===== src/rtl/keypad_debounce_unit.sv =====
// Per-key synchronizer, tick-gated debouncer and press/hold/repeat FSM for the 12-key keypad.
// All key buses share one bit map; every key runs an independent copy of the same logic.
`timescale 1ns/1ps
module keypad_debounce_unit #(
   parameter int NUM_KEYS     = 12,
   parameter int DEB_TICKS    = 4,
   parameter int HOLD_TICKS   = 50,
   parameter int REPEAT_TICKS = 10,
   parameter int CNT_W        = 8
) (
   input  logic                clk,
   input  logic                rst_n,
   input  logic                tick,
   input  logic [NUM_KEYS-1:0] key_raw,
   output logic [NUM_KEYS-1:0] key_level,
   output logic [NUM_KEYS-1:0] key_press,
   output logic [NUM_KEYS-1:0] key_release,
   output logic [NUM_KEYS-1:0] key_hold,
   output logic [NUM_KEYS-1:0] key_repeat,
   output logic                any_press
);

   typedef enum logic [1:0] {IDLE, PRESSED, HELD} state_t;

   localparam logic [CNT_W-1:0] ONE      = CNT_W'(1);
   localparam logic [CNT_W-1:0] DEB_LIM  = CNT_W'(DEB_TICKS);
   localparam logic [CNT_W-1:0] HOLD_LIM = CNT_W'(HOLD_TICKS);
   localparam logic [CNT_W-1:0] REP_LIM  = CNT_W'(REPEAT_TICKS);

   logic [NUM_KEYS-1:0] rise_all;

   for (genvar k = 0; k < NUM_KEYS; k++) begin : g_key
      logic             sync_p0, sync_p1;
      logic             level, level_nxt;
      logic             press_q, rel_q, repeat_q, repeat_nxt;
      logic             rise, fall;
      logic [CNT_W-1:0] dcnt, dcnt_nxt, hcnt, hcnt_nxt;
      state_t           state, state_nxt;

      always_ff @(posedge clk or negedge rst_n) begin
         if (!rst_n) begin
            sync_p0  <= 1'b0;
            sync_p1  <= 1'b0;
            level    <= 1'b0;
            dcnt     <= '0;
            press_q  <= 1'b0;
            rel_q    <= 1'b0;
            repeat_q <= 1'b0;
            hcnt     <= '0;
            state    <= IDLE;
         end else begin
            sync_p0  <= key_raw[k];
            sync_p1  <= sync_p0;
            level    <= level_nxt;
            dcnt     <= dcnt_nxt;
            press_q  <= rise;
            rel_q    <= fall;
            repeat_q <= repeat_nxt;
            hcnt     <= hcnt_nxt;
            state    <= state_nxt;
         end
      end

      // Debounce: the level flips only after DEB_TICKS consecutive disagreeing ticks.
      always_comb begin
         level_nxt = level;
         dcnt_nxt  = dcnt;
         rise      = 1'b0;
         fall      = 1'b0;
         if (tick) begin
            if (sync_p1 != level) begin
               if (dcnt + ONE == DEB_LIM) begin
                  level_nxt = sync_p1;
                  dcnt_nxt  = '0;
                  rise      = sync_p1;
                  fall      = !sync_p1;
               end else begin
                  dcnt_nxt = dcnt + ONE;
               end
            end else begin
               dcnt_nxt = '0;
            end
         end
      end

      // Release is checked first so it overrides a coincident hold or repeat event.
      always_comb begin
         state_nxt  = state;
         hcnt_nxt   = hcnt;
         repeat_nxt = 1'b0;
         case (state)
            IDLE: begin
               if (rise) begin
                  state_nxt = PRESSED;
                  hcnt_nxt  = '0;
               end
            end
            PRESSED: begin
               if (fall) begin
                  state_nxt = IDLE;
                  hcnt_nxt  = '0;
               end else if (tick) begin
                  if (hcnt + ONE == HOLD_LIM) begin
                     state_nxt  = HELD;
                     repeat_nxt = 1'b1;
                     hcnt_nxt   = '0;
                  end else begin
                     hcnt_nxt = hcnt + ONE;
                  end
               end
            end
            HELD: begin
               if (fall) begin
                  state_nxt = IDLE;
                  hcnt_nxt  = '0;
               end else if (tick && (REPEAT_TICKS != 0)) begin
                  if (hcnt + ONE == REP_LIM) begin
                     repeat_nxt = 1'b1;
                     hcnt_nxt   = '0;
                  end else begin
                     hcnt_nxt = hcnt + ONE;
                  end
               end
            end
            default: begin
               state_nxt = IDLE;
               hcnt_nxt  = '0;
            end
         endcase
      end

      assign key_level[k]   = level;
      assign key_press[k]   = press_q;
      assign key_release[k] = rel_q;
      assign key_repeat[k]  = repeat_q;
      assign key_hold[k]    = (state == HELD);
      assign rise_all[k]    = rise;
   end

   always_ff @(posedge clk or negedge rst_n) begin
      if (!rst_n) begin
         any_press <= 1'b0;
      end else begin
         any_press <= |rise_all;
      end
   end

endmodule


===== config.mk =====
export PLATFORM = asap7
export DESIGN_NAME = keypad_debounce_unit
export DESIGN_NICKNAME = d
export VERILOG_FILES = /design/src/rtl/keypad_debounce_unit.sv
export SDC_FILE = /design/constraint.sdc
export NUM_CORES = 1
export LEC_CHECK = 0
export BUFFER_PORTS_ARGS = -buffer_cell BUFx2_ASAP7_75t_R
export CAP_MARGIN = 20
export CELL_PAD_IN_SITES_DETAIL_PLACEMENT = 2
export CELL_PAD_IN_SITES_GLOBAL_PLACEMENT = 2
export CORE_MARGIN = 3
export CORE_UTILIZATION = 40
export CORNER = TC
export DETAILED_ROUTE_END_ITERATION = 7
export GPL_TIMING_DRIVEN = 0
export PLACE_DENSITY_LB_ADDON = 0.1
export RECOVER_POWER = 25
export SKIP_CTS_REPAIR_TIMING = 1
export SLEW_MARGIN = 20
export SYNTH_ARGS = -nofsm -noshare
export SYNTH_HDL_FRONTEND = slang
export SYNTH_SLANG_ARGS = --single-unit
export TNS_END_PERCENT = 50

===== constraint.sdc =====
# times in ps, capacitances in fF
create_clock -name clk -period 487 [get_ports clk]
set_clock_uncertainty 5 [all_clocks]
set_input_delay 48.7 -clock clk [delete_from_list [all_inputs] [get_ports clk]]
set_output_delay 48.7 -clock clk [all_outputs]
set_load 1 [all_outputs]

; Word level (Yosys, flattened, before mapping)
; Cells that the tools add are included.
[op_classes]
reduce_logical = 61
addsub = 24
n_eq_ne = 132
muxes = 348
[op_table]
columns = operator, count
row1 = $mux 8, 108
row2 = $pmux 8 s3, 12
row3 = $add 8x1->8 const B, 24
row4 = $mux 1, 144
row5 = $mux 2, 60
row6 = $eq 8x3->1 const B, 12
row7 = $eq 8x4->1 const B, 12
row8 = $eq 8x6->1 const B, 12
row9 = $ne 3x3->1 const B, 24
row10 = $pmux 2 s3, 12
row11 = $reduce_and 3->1, 24
row12 = $reduce_and 4->1, 12
row13 = $ne 3x2->1 const B, 12
row14 = $eq 2x1->1 const B, 12
row15 = $eq 2x2->1 const B, 12
row16 = $logic_not 2->1, 12
row17 = $ne 2x1->1 const B, 12
row18 = $ne 2x2->1 const B, 12
row19 = $pmux 1 s2, 12
row20 = $logic_not 1->1, 12
row21 = $ne 1x1->1, 12
row22 = $reduce_or 12->1, 1
[totals]
output_inout_bits = 61
reg_bits = 289
input_bits = 15

; Depth between registers and ports, before layout
; Gate-level depths: netlist of the first run.
[depth]
word_depth = 7
ltp_mapped = 10
ltp_nobuf = 8

; Worst setup path after synthesis of the first run
; No wires, ideal clock.
[synth_timing]
path_kind = register to register
startpoint = register g_key[0].dcnt[0]
endpoint = register g_key[0].hcnt[4]
setup_slack_ps = 138.6
arrival_ps = 315.4
stages_incl_launch_ff = 10
setup_time_ps = 28.0
path_cell_list = DFFASRHQNx1 -> OR5x1 -> BUFx6f -> NAND2x1 -> AO21x1 -> OR2x2 -> INVx2 -> AO21x1 -> OR4x1 -> OAI21x1
[synth_between]
elab_chain_len = 7
elab_cells_between_ends = 15
[synth_lines]
columns = item, line
row1 = start: declaration, 37  ; logic [CNT_W-1:0] dcnt, dcnt_nxt, hcnt, hcnt_nxt;
row2 = start signal: assignment, 55  ; dcnt <= dcnt_nxt;
row3 = $add 8x1->8 *, 72  ; if (dcnt + ONE == DEB_LIM) begin
row4 = $eq 8x3->1 *, 72
row5 = $mux 1 *, 72
row6 = $mux 1 *, 71  ; if (sync_p1 != level) begin
row7 = $mux 1 *, 70  ; if (tick) begin
row8 = named net g_key[0].fall, 36  ; logic rise, fall;
row9 = "$ne 3x3->1 (no source line), or another cell as far along", --
row10 = $reduce_and 3->1 (no source line) or $pmux 8 s3 (tied branches), --
row11 = end signal: assignment, 59  ; hcnt <= hcnt_nxt;
row12 = end: declaration, 37
; The timed path passes the listed nets; every way through them passes the cells marked *.
; A chain may end at the register's enable or synchronous reset.

; Worst setup path after layout of the first run
[layout_timing]
startpoint = register g_key[0].dcnt[0]
endpoint = register any_press
[layout_between]
elab_chain_len = 6
[layout_lines]
columns = item, line
row1 = $add 8x1->8, 72
row2 = $eq 8x3->1, 72
row3 = $mux 1, 72
row4 = $mux 1, 71
row5 = $mux 1, 70
row6 = named net g_key[0].rise, 36
row7 = $reduce_or 12->1, 144  ; any_press <= |rise_all;
row8 = end signal: assignment, 144
row9 = end: declaration, 20  ; output logic any_press
; The timed path passes the listed nets, and every way through them passes these cells.

==> reports/summary.txt, run 1 <==
run status: complete, but fails checks
violated checks: slew limit
Final Cycle Share: 79.7%
Ys Warns: 1
flop-to-flop setup slack: 99 ps
Worst Hold Launch: key_raw[4]
vias in the first global route: 17,200
H-tree Lvls: 1
Max FO, Critical Path: 9
slowest stage delay, CP: 80 ps
ys flop type: DFFASRHQNx1
Reg2Reg Depth: 8
FFs w/ async S/R, synth: 100%
WHS: 6.81 ps
Ant. Diodes: 0
IO buf count: 75
# rows: 90
die width: 30.8 um
GRT overflow: 0
first-pass GRT wire length: 9270 um
clk sinks: 289
Slew @ Worst Pin: 402 ps
routed length on M2: 2430 um
CTS Root Cell: BUFx8
Initial Utilization: 40.8%
Num CTS Buffers: 19
LEAKAGE: 0.203 uW
crit path DAT: 462 ps
Residual DRC: 0
hold path cells: 4
final critical-path required period: 388 ps
Post-synth top cells: DFFASRHQNx1 (289), INVx1 (255), AO21x1 (188)
Pre-Repair DR Iteration Count: 4
share of cells above drive strength 1: 23.9%
Core Region: 601 um^2
Worst Setup End Kind: register
RR Startpoint: g_key[0].dcnt[0]
CTS tree: built
Clk Latency, worst-skew pair: 90 ps
fin. max-slew vios: 147
maxcap violations: 0
Routed Antenna Nets: 0
via count: 18,400
die extent in y: 30.8 um
WL/cell: 2.49 um
Worst path slowest cell: DFFASRHQNx1
Post-DP HPWL: 4320 um
die footprint: 947 um^2
largest cells by area after synthesis: DFFASRHQNx1 (45%), AO21x1 (6.7%), OAI21x1 (4.7%)
Synth Instances: 1,789
initial detailed-routing violation count: 386
worst hold-check path type: input pin to register
flops & latches, synth: 289
WL M3: 3120 um
most common cell in the netlist: DFFASRHQNx1
Nets: 2,237
final hold violations: 0
unrepaired setup endpoints after global routing: false
critical path required time: 561 ps
wirelength, routed: 6000 um
Max transition margin: -25.8%
sequential area share after synthesis: 44.6%
filler cell count: 3,877
GP Congestion: 0.569
gr usage total: 7.40%
Synth top area share: 44.6%
setup slack after layout: 99.0 ps
I/O pin cnt: 76
Synth cell types: 39
M4 Wirelength: 352 um
syn_area_per_cell: 0.137 um^2
CP Launch Type: register
worst-path cell chain: OR5x1 > BUFx6f > AND2x4 > OA211x2 > BUFx6f > OR5x1 > OR4x1 > OR4x1
Fin Setup TNS: 0 ps
worst slack, placed: 22.1 ps
cell area power density: 9170 nW/um^2
# setup viols final: 0
clock slew at reported path FFs: 15 ps
vias per inst: 7.61
Setup crit start: g_key[0].dcnt[0]
f_max: 2.58 GHz
critical path class: register to register
Area growth, synth to finish: 14.4%
CTS Buffer Depth: 3
largest net degree at the start of global routing: 76
synthesized area: 245 um^2
worst vdd ir: 0.00274 V
cell type with the largest total area after synthesis: DFFASRHQNx1
registers in the layout (all words and copies together), names as in the netlist:
| register | count |
|---|---|
| g_key.rel_q | 12 |
| g_key.hcnt | 96 |
| g_key.sync_p0 | 12 |
| g_key.dcnt | 96 |
| g_key.press_q | 12 |
| g_key.sync_p1 | 12 |
| g_key.state | 24 |
| g_key.repeat_q | 12 |
| g_key.level | 12 |
| any_press | 1 |
logic make-up (layout without fill, tap and decap cells):
group | count (synthesis) | count (layout) | share of synthesized area [%]
buffers and inverters | 359 | 515 | 7.69
AO/OA/AOI/OAI | 525 | 525 | 23.1
AND/OR/NAND/NOR | 587 | 587 | 22.8
flip-flops | 289 | 289 | 44.6
adder cells (fa/ha/maj) | 5 | 5 | 0.267
other | 1 | 289 | 0.0178
XOR/XNOR | 23 | 23 | 1.50
layout by cell type (no fill, tap or decap), drive strengths merged, types with 21 or more instances in the layout:
cell / n
AO32: 27
AND3: 86
AND2: 72
OR4: 45
OR5: 21
NAND2: 95
OR2: 31
INV: 263
OAI21: 99
OA21: 106
BUF: 252
OA211: 28
DFFASRHQN: 289
AND4: 57
TIEHI: 289
AND5: 38
OR3: 64
NOR2: 59
AO21: 188
critical path, delay by kind of cell, from the launching register on:
family | cells | cell delay [ps]
simple gates | 5 | 211
flops | 1 | 80
buf+inv | 2 | 48
compound gates | 1 | 32
per-layer routing:
metal | vias to the layer above | global-route usage [%] | part of all wire [%]
M5 | 0 | 0.867 | 1.7
M3 | 617 | 16.1 | 52
M7 | - | 0 | 0
M4 | 78 | 1.44 | 5.9
M2 | 10900 | 17.2 | 40
M6 | 0 | 0 | 0
M1 | 6820 | - | -
worst paths after layout:
kind,to
worst max-delay path,any_press
worst min-delay path,g_key[4].sync_p0
worst max register to register,any_press
worst min register to register,g_key[1].sync_p1
max in group asynchronous,g_key[8].hcnt[2]
min in group asynchronous,g_key[0].hcnt[1]
where the power goes:
part / switching [uW] / total, uW / internal, uW
clock: 263 / 575 / 312
sequential: 203 / 946 / 742
combinational: 576 / 1050 / 476
through the flow:
| stage | utilization, % | std cells | power [uW] | area [um^2] |
|---|---|---|---|---|
| 2_1_floorplan | - | 2077 | 1810 | 258 |
| 3_3_place_gp | 44.7 | 2332 | 1980 | 269 |
| 3_5_place_dp | 45.0 | 2336 | 2010 | 271 |
| 4_1_cts | 46.3 | 2368 | 2580 | 278 |
| 5_1_grt | 46.7 | 2413 | 2680 | 281 |
| 6_report | 46.7 | 2413 | 2570 | 281 |
cell type report:
cell class,instances,area [um^2],share of cell area [%]
Clock buffer,27,7.14,2.55
Timing Repair Buffer,124,9.80,3.49
Buffer,101,7.54,2.69
Tie cell,289,12.6,4.50
Clock inverter,5,0.467,0.166
Sequential cell,289,110,39.0
Inverter,258,11.3,4.04
Tap cell,180,5.25,1.87
Multi-Input combinational cell,1140,117,41.7
No activity file was read; power rests on OpenSTA's default activity.
==> run 2, diff against run 1 <==
==> constraint.sdc (replaced) <==
# times in ps, capacitances in fF
create_clock -name clk -period 390 [get_ports clk]
set_clock_uncertainty 5 [all_clocks]
set_input_delay 39 -clock clk [delete_from_list [all_inputs] [get_ports clk]]
set_output_delay 39 -clock clk [all_outputs]
set_load 1 [all_outputs]
==> reports/summary.txt, run 2 (synthesized netlist as in run 1, its figures left out) <==
worst slack, placed: -65.2 ps
Seq pwr share: 36.6%
Pre-Repair DR Iteration Count: 4
gr usage total: 7.40%
Worst Setup End Kind: register
Post-DP HPWL: 4320 um
worst hold-check path type: input pin to register
cell area power density: 11,400 nW/um^2
die extent in y: 30.8 um
Cell Area, Placed: 271 um^2
setup slack after layout: 12.8 ps
flop-to-flop setup slack: 13 ps
unrepaired setup endpoints after global routing: false
Fin Setup TNS: 0 ps
Core Region: 601 um^2
share of cells above drive strength 1: 24.3%
Ant. Diodes: 0
largest registers: g_key.dcnt: 96 flops, g_key.hcnt: 96 flops, g_key.state: 24 flops
GP Congestion: 0.569
die width: 30.8 um
f_max: 2.65 GHz
maxcap violations: 0
vias in the first global route: 17,200
Sw Share: 40.5%
worst vdd ir: 0.00342 V
Final Power: 3220 uW
clk sinks: 289
largest net degree at the start of global routing: 76
I/O pin cnt: 76
internal power: 1920 uW
filler cell count: 3,888
clock slew at reported path FFs: 16 ps
NetSw: 1300 uW
M4 Wirelength: 358 um
Residual DRC: 0
CTS Buffer Depth: 3
run status: complete, but fails checks
Max FO, Critical Path: 9
CTS tree: built
post-route cell area: 281 um^2
Slew @ Worst Pin: 405 ps
wirelength, routed: 6030 um
Max transition margin: -26.5%
initial detailed-routing violation count: 395
H-tree Lvls: 1
Routed Antenna Nets: 0
IO buf count: 75
Reg area: 110 um^2
Nets: 2,247
CTS Root Cell: BUFx8
violated checks: slew limit
area of the multi-input gates: 117 um^2
routed length on M2: 2430 um
GRT overflow: 0
Initial Utilization: 40.8%
fin. max-slew vios: 147
Num CTS Buffers: 19
vias per inst: 7.60
# setup viols final: 0
WL M3: 3130 um
Final Cycle Share: 96.7%
crit path DAT: 455 ps
final critical-path required period: 377 ps
via count: 18,400
Final Util: 46.8%
Area growth, synth to finish: 14.7%
max layer used: M5
die footprint: 947 um^2
WL/cell: 2.49 um
critical path class: register to register
first-pass GRT wire length: 9270 um
Gate power share: 41.1%
critical path required time: 467 ps
final hold violations: 0
CP Launch Type: register
Clk Latency, worst-skew pair: 91 ps
LEAKAGE: 0.204 uW
# rows: 90
power share of the clock group: 22.3%
most frequent cells in the layout: DFFASRHQNx1 (289), TIEHIx1 (289), INVx1 (255), BUFx2 (225), AO21x1 (188)
run 2: cell types whose count changed in the layout (fill, tap and decap cells not counted):
cell,previous run,this run
BUFx2,218,225
BUFx3,2,5
run 2: final cells by class:
| class | count | share of cell area [%] |
|---|---|---|
| flip-flops and latches | 289 | 38.9 |
| clock inverters | 5 | 0.166 |
| well taps | 180 | 1.86 |
| multi-input cells | 1140 | 41.5 |
| tie cells | 289 | 4.49 |
| inverters | 258 | 4.03 |
| repair buffers | 134 | 3.76 |
| clock buffers | 27 | 2.54 |
| plain buffers | 101 | 2.68 |
run 2: worst max-delay path, cell delays in order (launching register included):
cell         delay [ps]
DFFASRHQNx1          71
OR5x1                55
BUFx6f               26
AND2x4               21
OA211x2              32
BUFx6f               22
OR5x1                54
OR4x1                40
OR4x1                43
run 2: metrics by stage:
stage | instances | hold WS, ps
finish | 2423 | 11.4
global route | 2423 | 6.60
CTS | 2368 | -63.4
detailed placement | 2336 | 38.0
global placement | 2332 | 39.5
floorplan | 2077 | 12.8
run 2: routing by layer:
layer | global-route usage [%] | up-vias
M1 | - | 6840
M2 | 17.2 | 10900
M3 | 16.1 | 652
M4 | 1.44 | 78
M5 | 0.867 | 0
M6 | 0 | 0
M7 | 0 | -
run 2: final timing paths:
check / start / to / cells past startpoint
min in group asynchronous: rst_n / g_key[0].hcnt[1] / 5
worst min-delay path: key_raw[9] / g_key[9].sync_p0 / 5
worst min register to register: g_key[1].sync_p0 / g_key[1].sync_p1 / 1
max in group asynchronous: rst_n / g_key[8].hcnt[2] / 6
worst max register to register: g_key[0].dcnt[2] / any_press / 8
worst max-delay path: g_key[0].dcnt[2] / any_press / 8
run 2: power by group through the flow:
stage	Clock (uW)	Sequential [uW]	Combinational, uW
global placement	0	1190	1280
detailed placement	0	1190	1310
global route	756	1200	1400
floorplan	0	1160	1110
finish	718	1180	1320
CTS	731	1180	1310
==> run 3, diff against run 2 <==
--- a/config.mk
+++ b/config.mk
@@ -5,6 +5,7 @@
 export SDC_FILE = /design/constraint.sdc
 export NUM_CORES = 1
 export LEC_CHECK = 0
+export ABC_AREA = 1
 export BUFFER_PORTS_ARGS = -buffer_cell BUFx2_ASAP7_75t_R
 export CAP_MARGIN = 20
 export CELL_PAD_IN_SITES_DETAIL_PLACEMENT = 2
==> reports/summary.txt, run 3 <==
run status: complete, no violations
clock slew at reported path FFs: 16 ps
critical path class: register to register
GP Congestion: 0.542
Gate power share: 51.4%
commonest non-fill, non-tap cell in the layout: INVx1
Fin Setup TNS: 0 ps
# setup viols final: 0
synthesized area: 299 um^2
Num CTS Buffers: 20
GRT overflow: 0
Cell Area, Placed: 326 um^2
Post-synth top cells: INVx1 (426), DFFASRHQNx1 (289), OAI21x1 (250)
Post-DP HPWL: 5300 um
NetSw: 1680 uW
Sw Share: 47.9%
Synth top area share: 36.6%
crit path DAT: 455 ps
Worst Setup End Kind: register
largest net degree at the start of global routing: 74
die width: 33.3 um
unrepaired setup endpoints after global routing: true
final hold violations: 0
Initial Utilization: 40.6%
vias per inst: 6.83
Area growth, synth to finish: 13.4%
syn_area_per_cell: 0.130 um^2
Nets: 2,781
sequential area share after synthesis: 36.6%
Clk Latency, worst-skew pair: 94 ps
Residual DRC: 0
Pre-Repair DR Iteration Count: 4
fin. max-slew vios: 0
Routed Antenna Nets: 0
critical path required time: 468 ps
share of cells above drive strength 1: 19.3%
Synth cell types: 41
maxcap violations: 0
power share of the clock group: 21.6%
cell type with the largest total area after synthesis: DFFASRHQNx1
CTS Buffer Depth: 3
ys flop type: DFFASRHQNx1
most common cell in the netlist: INVx1
worst vdd ir: 0.00387 V
Slew @ Worst Pin: 314 ps
largest registers: g_key.dcnt: 96 flops, g_key.hcnt: 96 flops, g_key.state: 24 flops
first-pass GRT wire length: 10,900 um
post-route cell area: 339 um^2
Ant. Diodes: 0
most frequent cells in the layout: INVx1 (426), DFFASRHQNx1 (289), TIEHIx1 (289), OAI21x1 (250), NAND2x1 (236)
final critical-path required period: 377 ps
cell area power density: 10,300 nW/um^2
f_max: 2.65 GHz
setup slack after layout: 12.8 ps
Core Region: 736 um^2
Cells after DPL: 2,927
Max FO, Critical Path: 9
FFs w/ async S/R, synth: 100%
Seq pwr share: 27.0%
Final Cycle Share: 96.7%
I/O pin cnt: 76
Finished Layout Cells: 3,030
wirelength, routed: 7010 um
internal power: 1830 uW
via count: 20,700
Max transition margin: 2.00%
die extent in y: 33.3 um
Ys Warns: 1
worst slack, placed: -0.484 ps
vias in the first global route: 20,500
clk sinks: 289
LEAKAGE: 0.244 uW
CP Launch Type: register
IO buf count: 75
CTS Root Cell: BUFx8
# rows: 100
WL/cell: 2.31 um
gr usage total: 7.38%
worst hold-check path type: input pin to register
Synth Instances: 2,309
die footprint: 1110 um^2
flops & latches, synth: 289
CTS tree: built
largest cells by area after synthesis: DFFASRHQNx1 (37%), OAI21x1 (9.7%), NAND2x1 (6.9%)
initial detailed-routing violation count: 284
H-tree Lvls: 1
Final Util: 46.1%
==> run 3: cell count changes in the layout (fill, tap and decap cells not counted), moves of 36 or more <==
cell,before,now
AND4x1,57,6
NAND2x1,95,236
OA21x2,106,14
AO21x1,188,83
OAI21x1,99,250
NOR3x1,12,49
NAND3x1,7,99
INVx1,255,426
OR4x1,45,9
NOR2x1,59,226
AOI21x1,20,81
==> run 3: cell families (layout without fill, tap and decap cells) <==
| family | Yosys count | in the layout | share of synthesized area [%] |
|---|---|---|---|
| AO/OA/AOI/OAI | 514 | 514 | 19.6 |
| XOR/XNOR | 53 | 53 | 2.84 |
| buffers and inverters | 541 | 723 | 9.11 |
| flip-flops | 289 | 289 | 36.6 |
| other | 1 | 289 | 0.0146 |
| AND/OR/NAND/NOR | 911 | 911 | 31.8 |
==> run 3: area by class of cell <==
class | instances | area [um^2]
Fill cell | 4869 | 397
Multi-Input combinational cell | 1478 | 162
Sequential cell | 289 | 110
Inverter | 442 | 19.6
Tie cell | 289 | 12.6
Timing Repair Buffer | 147 | 11.7
Clock buffer | 30 | 7.79
Buffer | 99 | 7.63
Tap cell | 251 | 7.32
Clock inverter | 5 | 0.408
==> run 3: metrics by stage <==
| step | hold WS, ps | power [uW] |
|---|---|---|
| after global placement | 39.5 | 2700 |
| final | 10.8 | 3510 |
| after CTS | -64.2 | 3500 |
| after global routing | 4.26 | 3670 |
| after detailed placement | 39.6 | 2740 |
| after floorplan | 12.8 | 2440 |
==> run 3: worst max-delay path, stage by stage, from the launching register on <==
cell and delay [ps]:
DFFASRHQNx1 80, NOR2x1 32, NAND2x1 32, NOR2x1 19, INVx2 12, NAND2x1 14, NAND2x2 15, NOR2x2 21
NAND2x2 27, AND2x6 37, NOR2x2 19, NAND2x2 31, OAI21x1 16
==> run 3: routing by layer <==
layer / wire (um) / up-vias / global-route usage, %
M1: - / 7987 / -
M2: 2830 / 12100 / 16.7
M3: 3740 / 509 / 16.6
M4: 331 / 81 / 1.24
M5: 110 / 0 / 0.802
M6: 0 / 0 / 0
M7: 0 / - / 0
==> run 3: final timing paths <==
kind	from	endpoint	slack, ps	depth (start not counted)
max	g_key[8].dcnt[4]	g_key[8].hcnt[7]	13	12
min in group asynchronous	rst_n	g_key[2].hcnt[4]	37	5
max in group asynchronous	rst_n	g_key[10].hcnt[5]	87	7
min	key_raw[0]	g_key[0].sync_p0	11	5
min reg2reg	g_key[1].sync_p0	g_key[1].sync_p1	41	1
max reg2reg	g_key[8].dcnt[4]	g_key[8].hcnt[7]	13	12
==> run 3: power by group through the flow <==
stage               clock, uW  combinational (uW)  sequential (uW)
CTS                       774                1780              954
finish                    758                1800              947
detailed placement          0                1770              968
global route              801                1910              958
floorplan                   0                1490              949
global placement            0                1740              965
